[src/rtl/alu_multicycle.sv]
// Multi-cycle ALU: single-cycle arithmetic/logic/compare ops plus an
// iterative 1-bit-per-cycle shifter with a start/ready/done handshake.
module alu_multicycle #(
    parameter int WIDTH   = 32,
    parameter int SHAMT_W = 5
) (
    input  logic               clock,
    input  logic               reset_n,
    input  logic               start,
    input  logic [3:0]         ALU_control,
    input  logic [WIDTH-1:0]   A,
    input  logic [WIDTH-1:0]   B,
    output logic               ready,
    output logic               done,
    output logic [WIDTH-1:0]   result,
    output logic               zero
);

    localparam logic [3:0] OP_ADD  = 4'b0000;
    localparam logic [3:0] OP_SUB  = 4'b0001;
    localparam logic [3:0] OP_AND  = 4'b0010;
    localparam logic [3:0] OP_OR   = 4'b0011;
    localparam logic [3:0] OP_XOR  = 4'b0100;
    localparam logic [3:0] OP_SLT  = 4'b0101;
    localparam logic [3:0] OP_SLTU = 4'b0110;
    localparam logic [3:0] OP_SRA  = 4'b0111;
    localparam logic [3:0] OP_SLL  = 4'b1000;
    localparam logic [3:0] OP_SRL  = 4'b1001;

    typedef enum logic {IDLE, SHIFT} state_t;

    state_t               state_reg, state_next;
    logic [WIDTH-1:0]     acc_reg, acc_next;
    logic [SHAMT_W-1:0]   cnt_reg, cnt_next;
    logic [3:0]           op_reg, op_next;
    logic [WIDTH-1:0]     result_reg, result_next;
    logic                 zero_reg, zero_next;
    logic                 done_reg, done_next;

    logic [SHAMT_W-1:0]   shamt;
    logic                 is_shift;
    logic [WIDTH-1:0]     alu_value;
    logic [WIDTH-1:0]     acc_shifted;

    assign shamt    = B[SHAMT_W-1:0];
    assign is_shift = (ALU_control == OP_SRA) || (ALU_control == OP_SLL) ||
                      (ALU_control == OP_SRL);

    // Single-cycle datapath; a shift reaching here has shamt 0 and passes A through.
    always_comb begin
        alu_value = '0;
        case (ALU_control)
            OP_ADD:  alu_value = A + B;
            OP_SUB:  alu_value = A - B;
            OP_AND:  alu_value = A & B;
            OP_OR:   alu_value = A | B;
            OP_XOR:  alu_value = A ^ B;
            OP_SLT:  alu_value = {{(WIDTH-1){1'b0}}, ($signed(A) < $signed(B))};
            OP_SLTU: alu_value = {{(WIDTH-1){1'b0}}, (A < B)};
            OP_SRA,
            OP_SLL,
            OP_SRL:  alu_value = A;
            default: alu_value = '0;
        endcase
    end

    // One-bit shift step of the accumulator using the latched opcode.
    always_comb begin
        acc_shifted = acc_reg;
        case (op_reg)
            OP_SLL:  acc_shifted = {acc_reg[WIDTH-2:0], 1'b0};
            OP_SRL:  acc_shifted = {1'b0, acc_reg[WIDTH-1:1]};
            default: acc_shifted = {acc_reg[WIDTH-1], acc_reg[WIDTH-1:1]};
        endcase
    end

    // Next-state and registered-output logic for the IDLE/SHIFT controller.
    always_comb begin
        state_next  = state_reg;
        acc_next    = acc_reg;
        cnt_next    = cnt_reg;
        op_next     = op_reg;
        result_next = result_reg;
        zero_next   = zero_reg;
        done_next   = 1'b0;
        case (state_reg)
            IDLE: begin
                if (start) begin
                    if (is_shift && (shamt != '0)) begin
                        acc_next   = A;
                        cnt_next   = shamt;
                        op_next    = ALU_control;
                        state_next = SHIFT;
                    end else begin
                        result_next = alu_value;
                        zero_next   = (alu_value == '0);
                        done_next   = 1'b1;
                    end
                end
            end
            SHIFT: begin
                acc_next = acc_shifted;
                cnt_next = cnt_reg - 1'b1;
                if (cnt_reg == SHAMT_W'(1)) begin
                    result_next = acc_shifted;
                    zero_next   = (acc_shifted == '0);
                    done_next   = 1'b1;
                    state_next  = IDLE;
                end
            end
            default: state_next = IDLE;
        endcase
    end

    // State and output registers with asynchronous active-low reset.
    always_ff @(posedge clock or negedge reset_n) begin
        if (!reset_n) begin
            state_reg  <= IDLE;
            acc_reg    <= '0;
            cnt_reg    <= '0;
            op_reg     <= '0;
            result_reg <= '0;
            zero_reg   <= 1'b1;
            done_reg   <= 1'b0;
        end else begin
            state_reg  <= state_next;
            acc_reg    <= acc_next;
            cnt_reg    <= cnt_next;
            op_reg     <= op_next;
            result_reg <= result_next;
            zero_reg   <= zero_next;
            done_reg   <= done_next;
        end
    end

    assign ready  = (state_reg == IDLE);
    assign done   = done_reg;
    assign result = result_reg;
    assign zero   = zero_reg;

endmodule
[config.mk]
export PLATFORM = ihp-sg13g2
export DESIGN_NAME = alu_multicycle
export DESIGN_NICKNAME = d
export VERILOG_FILES = /design/src/rtl/alu_multicycle.sv
export SDC_FILE = /design/constraint.sdc
export NUM_CORES = 1
export LEC_CHECK = 0
export ABC_AREA = 1
export BUFFER_PORTS_ARGS = -buffer_cell sg13g2_buf_2
export CORE_AREA = 25 25 182 201
export CTS_BUF_LIST = sg13g2_buf_8
export CTS_CLUSTER_DIAMETER = 40
export DETAILED_ROUTE_END_ITERATION = 7
export DIE_AREA = 0 0 207 226
export PLACE_DENSITY_LB_ADDON = 0.15
export SLEW_MARGIN = 20
export SYNTH_ARGS = -nofsm -noshare
export SYNTH_HDL_FRONTEND = slang
export SYNTH_SLANG_ARGS = --single-unit
export TNS_END_PERCENT = 30
[constraint.sdc]
create_clock -name clock -period 4.7 [get_ports clock]
set_clock_uncertainty 0.15 [all_clocks]
set_input_delay 0.47 -clock clock [delete_from_list [all_inputs] [get_ports clock]]
set_output_delay 0.47 -clock clock [all_outputs]
set_load 0.01 [all_outputs]
==> reports/metrics.cfg, run 1 <==
[worst_setup_path]
path_class=input pin to flip-flop
critPathMaxFanout=7
r2r_slack_ns=1.75
worst-r2r-cell-count=28
critPathRequiredTime_ns=4.67
r2r_start=state_reg
cp-start-kind=input pin
cp-end-kind=flip-flop
worstReg2RegEnd=zero
crit_end=zero
worstPathArrival_ns=3.66
critPathLaunch=B[1]
crit_path_max_incr_delay_ns=0.18
crit_slowest_cell=xor2_1

[clock_network]
clk_latency_ns=0.24
hold_buffers=0
ctsResizeCount=0
clockBufferDepth=2
root_buffer=buf_8
post-cts-setup-buffers=0
numCtsBuffers=17
cts.sinks=76
clk_pin_slew_ns=0.03
h-tree-depth=4
cts_tree=done

[yosys]
synth_seq_cells=76
syn-num-nets=1297
syn-cell-area_um2=13380
synth_area_leaders=dfrbpq_1, nand2_1, nor2_1, o21ai_1, a21oi_1
synth_top_area_cell=dfrbpq_1
yosysSeqAreaShare_pct=27.82
syn-instance-count=1226
synth_top_area_share_pct=27.82
ys_warn_count=1
avgSynthCellArea_um2=10.92
synth_cell_types=31

[grt]
grt_overflow=0
antenna_found_initial=0
grt_max_degree=17
grt_pass1_vias=8260
grt_pass1_wl_um=52850
track_usage_pct=9.667

[timing]
worst_pin_slew_ns=0.7292
fin_setup_tns_ns=0
setup_ws_ns=1.007
fmax_mhz=270.8
slew_headroom_pct=70.92
drv_fanout=1
finalHoldViolations=0
setup_violations=0
drv_slew=0
post-route-period-util_pct=78.57
rsz0062_at_grt=no
min_period_ns=3.693
holdWs_ns=0.1371

[floorplan]
die_h_um=226
num_rows=46
die_w_um=207
fp.dieArea_um2=46780
ios=106
start_util_pct=49.19
tap_cells=0
core_area_um2=27210

[drt]
drt_first_pass_iters=4
viasPerCell=6.177
routed_wl_um=33750
wl_per_cell_um=24.67
dr_total_vias=8450
drc=0
drt.antenna.violating_nets=0
drt_iter0_drc=559

[final_layout]
antenna_cells=0
stdcell_count=1368
nets=1437
final_util_pct=54.45
final_common_cell=nand2_1
finalInstanceArea_um2=14820
final_cell_mix=nand2_1, inv_1, nor2_1
fillers=1723
area_delta_synth_final_pct=10.71
drive_gt1_share_pct=15.06

[place]
port_buffers=105
dpl-instance-area_um2=14390
dp.cells=1347
dp_slack_ns=0.8130
gp_congestion=0.5169
dpl.hpwl_um=27630

[outcome]
status=finished with violations
violations=max-fanout violations

[pwr]
powerDensity_nw_per_um2=198.6
p_total_mw=2.942
cellLeakagePower_nw=819.3
ir_drop_uv=4135

[hold_path]
hp-class=flip-flop to flip-flop

[run]
maxCapViolCount=0

cells in the mapped netlist:
cell / count
inv_1: 165
inv_2: 3
a21o_1: 7
xnor2_1: 14
buf_8: 1
nor3_2: 1
nand2b_2: 2
nand2_1: 191
nand2b_1: 34
nor3_1: 16
a21oi_1: 106
buf_2: 2
buf_1: 51
and2_1: 5
nor2_1: 156
o21ai_1: 122
a22oi_1: 51
buf_16: 1
nor2_2: 13
and3_1: 1
xor2_1: 1
a21oi_2: 7
nand3_1: 95
nand3b_1: 6
nor2b_2: 1
nor2b_1: 13
a221oi_1: 11
nor4_1: 3
nand4_1: 14
dfrbpq_1: 76
nand2_2: 57
worst max-delay path: cells and delay by family:
kind	cells	cell delay (ns)
AO/OA/AOI/OAI	3	0.26
AND/OR/NAND/NOR	32	2.67
XOR/XNOR	1	0.18
buffers and inverters	1	0.10
power by group:
| part | internal [mW] | total, mW | switching [mW] |
|---|---|---|---|
| Combinational | 0.397 | 1.12 | 0.719 |
| Sequential | 1.28 | 1.37 | 0.0896 |
| Clock | 0.266 | 0.460 | 0.194 |
area by class of cell:
class	instances	area, um2	share of cell area, %
clock buffer	17	401.0	2.706
clock inverter	4	21.77	0.1470
inverter	168	919.9	6.209
multi-input combinational	927	8283	55.90
sequential	76	3723	25.13
timing repair buffer	176	1468	9.907
worst min path at each step:
stage                             to  cells past startpoint       start  slack, ns
after CTS                 result[20]                      2  result[20]       0.14
after global placement    result[25]                      2  result[25]       0.13
final                     result[20]                      2  result[20]       0.14
after global routing       result[8]                      2   result[8]       0.16
after floorplan           cnt_reg[4]                      2  cnt_reg[4]       0.13
after detailed placement  result[20]                      2  result[20]       0.13
cells by family after synthesis:
| family | Yosys count | synth area share, % |
|---|---|---|
| buffers and inverters | 223 | 10.29 |
| DFF | 76 | 27.82 |
| xor gates and xnor gates | 15 | 1.627 |
| and+or+nand+nor | 608 | 38.05 |
| AOI/OAI and AO/OA | 304 | 22.21 |
routing by layer:
layer | wire length [um] | GRT usage (%)
Metal3 | 14680 | 15.01
Metal4 | 1389 | 0.1870
Metal2 | 17670 | 24.41
Metal5 | 15 | 0
No activity file was read; power rests on OpenSTA's default activity.
==> run 2, diff against run 1 <==
clock period = 3.5 ns   (was 4.7 ns; I/O delays follow)
==> run 2 against run 1 <==
- the run still ends with max-fanout violations unresolved
- via count rose by 2.3%
- combinational power up 38%
- largest power group unchanged
- sequential cell count unchanged
- first-iteration DRC count fell by 7.5%
- sequential share of layout area fell by 1.2 points
- core utilization rose by 2.6 points
- critical path depth did not move
- total power is 36% higher
- die area stayed put
- clock-buffer cell count unchanged
- worst setup slack lost 0.84 ns
- register-to-register slack lost 1.2 ns
==> reports/metrics.cfg, run 2 (synthesis gave the netlist of run 1 again) <==
[outcome]
status=finished with violations
violations=max-fanout violations

[final_layout]
multi_input_area_um2=8346  ; +0.77%
drive_gt1_share_pct=15.53  ; +0.47 points
fillers=1700  ; -1.3%
regArea_um2=3723  ; unchanged
nets=1524  ; +6.1%
antenna_cells=0  ; unchanged
final_cell_mix=nand2_1, inv_1, nor2_1
area_delta_synth_final_pct=16.07
stdcell_count=1455  ; +6.4%
finalInstanceArea_um2=15530  ; +4.8%
final_common_cell=nand2_1

[clock_network]
h-tree-depth=4  ; unchanged
cts.sinks=76  ; unchanged
numCtsBuffers=17  ; unchanged
root_buffer=buf_8
clk_pin_slew_ns=0.03  ; about the same
cts_tree=done
clk_latency_ns=0.24  ; about the same
hold_buffers=0  ; unchanged
clockBufferDepth=2  ; unchanged

[timing]
drv_slew=0  ; unchanged
drv_fanout=1  ; unchanged
worst_pin_slew_ns=0.6341  ; -0.09505 ns
rsz0062_at_grt=yes
setup_violations=0  ; unchanged
min_period_ns=3.334
slew_headroom_pct=74.71  ; +3.8 points
finalHoldViolations=0  ; unchanged
fmax_mhz=300.0
post-route-period-util_pct=95.25

[worst_setup_path]
cp-end-kind=flip-flop
cp-start-kind=input pin
critPathRequiredTime_ns=3.47  ; -1.20 ns
crit_slowest_cell=o21ai_1
path_class=input pin to flip-flop
crit_path_max_incr_delay_ns=0.15  ; -0.03 ns
critPathMaxFanout=4  ; -3
worstPathArrival_ns=3.31  ; -0.35 ns

[place]
dpl-instance-area_um2=15010  ; +4.3%
port_buffers=105  ; unchanged
dp.cells=1430  ; +6.2%
gp_congestion=0.5218  ; +0.95%
dpl.hpwl_um=28430  ; +2.9%

[grt]
antenna_found_initial=0  ; unchanged
grt_overflow=0  ; unchanged
grt_max_degree=17  ; unchanged
grt_pass1_wl_um=52800  ; about the same
track_usage_pct=9.615  ; -0.052 points
grt_pass1_vias=8409  ; +1.8%

[floorplan]
num_rows=46  ; unchanged
die_h_um=226  ; unchanged
tap_cells=0  ; unchanged
die_w_um=207  ; unchanged
ios=106  ; unchanged
core_area_um2=27210  ; unchanged
fp.dieArea_um2=46780  ; unchanged
start_util_pct=49.19  ; unchanged

[drt]
viasPerCell=5.940  ; -3.8%
drt.antenna.violating_nets=0  ; unchanged
wl_per_cell_um=23.43  ; -5.0%
drt_iter0_drc=517  ; -7.5%
drc=0  ; unchanged
dr_total_vias=8642  ; +2.3%
routed_wl_um=34090  ; +1.0%
drt_first_pass_iters=4  ; unchanged

[pwr]
cellLeakagePower_nw=776.7  ; -5.2%
powerDensity_nw_per_um2=257.3  ; +30%
ir_drop_uv=6465  ; +56%

[run]
maxCapViolCount=0  ; unchanged

[hold_path]
hp-class=flip-flop to flip-flop

-- run 2: worst paths after layout --
check | depth (start not counted) | start | slack (ns) | to
max in group asynchronous | 4 | reset_n | 2.17 | result[16]
worst min register to register | 2 | result[20] | 0.14 | result[20]
worst max-delay path | 37 | A[1] | 0.17 | zero
worst min-delay path | 2 | result[20] | 0.14 | result[20]
min in group asynchronous | 1 | reset_n | 0.21 | result[29]
worst max register to register | 28 | state_reg | 0.58 | zero
-- run 2: report_power, final --
group | switching [mW] | total, mW | internal (mW)
registers | 0.126 | 1.84 | 1.71
clock network | 0.251 | 0.609 | 0.357
logic | 0.986 | 1.55 | 0.563
-- run 2: layer usage --
layer	track usage [%]	wire length [um]	up-vias
Metal1	-	-	4558
Metal2	24.65	18070	3836
Metal3	14.60	14430	248
Metal4	0.2244	1593	0
Metal5	0	0	-
-- run 2: timing repair --
item / 4_1_cts / 5_1_grt
resized for setup: 0 / 16
setup buffers: 0 / 4
setup endpoints to repair: 0 / 5
-- run 2: area by class of cell --
cell class,instances,area share (%)
Multi-Input combinational cell,927,53.73
Sequential cell,76,23.97
Timing Repair Buffer,263,13.64
Inverter,168,5.934
Clock buffer,17,2.581
Clock inverter,4,0.1402
-- run 2: critical path, delay by kind of cell --
kind	cells	cell delay (ns)
simple gates	32	2.44
compound gates	3	0.26
xor+xnor	1	0.14
buf+inv	1	0.08
-- run 2: per-stage QoR --
stage	util (%)	setup slack (ns)	setup TNS (ns)	total power, mW	hold WS [ns]
after global placement	55.17	-0.02582	-0.02582	3.368	0.1264
after detailed placement	55.17	-0.06437	-0.1605	3.388	0.1306
after floorplan	-	0.3172	0	2.809	0.1275
after global routing	57.09	-0.1340	-0.2307	4.280	0.1512
final	57.09	0.1663	0	3.997	0.1362
after CTS	56.72	0.1858	0	4.010	0.1404
==> run 3, diff against run 2 <==
CORE_AREA = 25 25 175 193   (was 25 25 182 201)
DIE_AREA = 0 0 200 218   (was 0 0 207 226)
MAX_ROUTING_LAYER = Metal4   (was default)
==> run 3 against run 2 <==
- the run still ends with max-fanout violations unresolved
- total power hardly changed
- hold slack is essentially flat
- wire length down 0.79%
- fmax is 1.7% lower
- sequential power barely moved
- critical path type unchanged
- worst setup slack got worse by 0.056 ns
- clock power is essentially flat
- first-iteration DRC count is 24% higher
- largest cell class unchanged
- core utilization grew 5.5 points
==> reports/metrics.cfg, run 3 (synthesis gave the netlist of run 1 again) <==
[outcome]
status=finished with violations
violations=max-fanout violations

[final_layout]
antenna_cells=0  ; unchanged
area_delta_synth_final_pct=16.12  ; about the same
nets=1512  ; -0.79%
final_common_cell=nand2_1
final_util_pct=62.59  ; +5.5 points
final_cell_mix=nand2_1, inv_1, nor2_1
fillers=1471  ; -13%
stdcell_count=1443  ; -0.82%
drive_gt1_share_pct=16.15  ; +0.61 points

[drt]
drt.antenna.violating_nets=0  ; unchanged
drt_iter0_drc=639  ; +24%
dr_wl_metal4_um=1782  ; +12%
viasPerCell=6.100  ; +2.7%
dr_total_vias=8802  ; +1.9%
route.metal3.wl_um=14280  ; -1.1%
drc=0  ; unchanged
drt_first_pass_iters=5  ; +1
wl_per_cell_um=23.44  ; about the same
drt-metal2-wl_um=17770  ; -1.7%
routed_wl_um=33830  ; -0.79%

[pwr]
ir_drop_uv=10340  ; +60%
cellLeakagePower_nw=637.2  ; -18%
powerDensity_nw_per_um2=257.1  ; about the same

[floorplan]
die_h_um=218  ; -3.5%
tap_cells=0  ; unchanged
die_w_um=200  ; -3.4%
core_area_um2=24830  ; -8.7%
num_rows=44  ; -4.3%
ios=106  ; unchanged
fp.dieArea_um2=43600  ; -6.8%
start_util_pct=53.90  ; +4.7 points

[clock_network]
clockBufferDepth=2  ; unchanged
hold_buffers=0  ; unchanged
numCtsBuffers=17  ; unchanged
cts_tree=done
root_buffer=buf_8
h-tree-depth=4  ; unchanged
cts.sinks=76  ; unchanged
clk_latency_ns=0.23  ; about the same
clk_pin_slew_ns=0.03  ; about the same

[worst_setup_path]
worstPathArrival_ns=3.36  ; +0.05 ns
crit_slowest_cell=xor2_1
cp-start-kind=input pin
cp-end-kind=flip-flop
path_class=input pin to flip-flop
crit_path_max_incr_delay_ns=0.13  ; -0.02 ns
critPathMaxFanout=4  ; unchanged
critPathRequiredTime_ns=3.47  ; about the same

[timing]
worst_pin_slew_ns=0.4489  ; -0.1852 ns
holdWs_ns=0.1364  ; +0.0002430 ns
finalHoldViolations=0  ; unchanged
slew_headroom_pct=82.10  ; +7.4 points
fmax_mhz=295.0  ; -1.7%
drv_fanout=1  ; unchanged
min_period_ns=3.390  ; +0.05598 ns
rsz0062_at_grt=yes
drv_slew=0  ; unchanged
post-route-period-util_pct=96.85  ; +1.6 points
setup_violations=0  ; unchanged

[grt]
antenna_found_initial=0  ; unchanged
track_usage_pct=14.15  ; +4.5 points
grt_pass1_vias=8479  ; +0.83%
grt_max_degree=17  ; unchanged
grt_pass1_wl_um=52650  ; -0.29%
grt_overflow=0  ; unchanged

[place]
dpl.hpwl_um=27780  ; -2.3%
dp.cells=1406  ; -1.7%
gp_congestion=0.6470  ; +24%
port_buffers=105  ; unchanged

[run]
maxCapViolCount=0  ; unchanged

[hold_path]
hp-class=flip-flop to flip-flop

==> run 3: cell count changes in the layout (fill, tap and decap cells not counted), sizes merged <==
cell,before,now
buf,280,268
==> run 3: worst paths after layout <==
| path | from | slack (ns) | end | cells after the start |
|---|---|---|---|---|
| max in group asynchronous | reset_n | 2.15 | op_reg[0] | 4 |
| min reg2reg | result[28] | 0.14 | result[28] | 2 |
| max | A[1] | 0.11 | zero | 39 |
| min in group asynchronous | reset_n | 0.21 | acc_reg[21] | 1 |
| min | result[28] | 0.14 | result[28] | 2 |
| max reg2reg | state_reg | 0.53 | zero | 28 |
==> run 3: layout make-up <==
class                           instances  area, um2  area share, %
Timing Repair Buffer                  251       2097          13.50
Multi-Input combinational cell        927       8372          53.87
Clock inverter                          4      21.77         0.1401
Inverter                              168      925.3          5.954
Clock buffer                           17      401.0          2.580
Sequential cell                        76       3723          23.96
==> run 3: stage by stage <==
stage / area, um2 / setup TNS (ns) / worst slack (ns) / power (mW)
global route: 15540 / -0.1708 / -0.1080 / 4.259
finish: 15540 / 0 / 0.1103 / 3.996
CTS: 15260 / 0 / 0.1795 / 3.985
global placement: 14830 / -0.03728 / -0.03728 / 3.343
floorplan: 13380 / 0 / 0.3172 / 2.809
detailed placement: 14830 / -0.09500 / -0.06722 / 3.369
==> run 3: routing by layer <==
metal / vias up / share of wire, % / GRT usage, %
Metal5: - / 0 / -
Metal4: 0 / 5.3 / 0.1910
Metal2: 4001 / 53 / 26.40
Metal1: 4513 / - / -
Metal3: 288 / 42 / 15.51
==> run 3: worst max-delay path: cells and delay by family <==
family | cells | cell delay, ns
buffers and inverters | 3 | 0.18
AO/OA/AOI/OAI | 1 | 0.10
XOR/XNOR | 1 | 0.13
AND/OR/NAND/NOR | 34 | 2.60
==> run 3: power breakdown <==
group | switching (mW) | internal [mW]
Combinational | 0.983 | 0.560
Clock | 0.255 | 0.357
Sequential | 0.127 | 1.71
Total | 1.37 | 2.63
==> run 3: what timing repair did <==
action	4_1_cts	5_1_grt
endpoints found under the setup margin	0	5
setup buffers	0	16
resized for setup	0	28
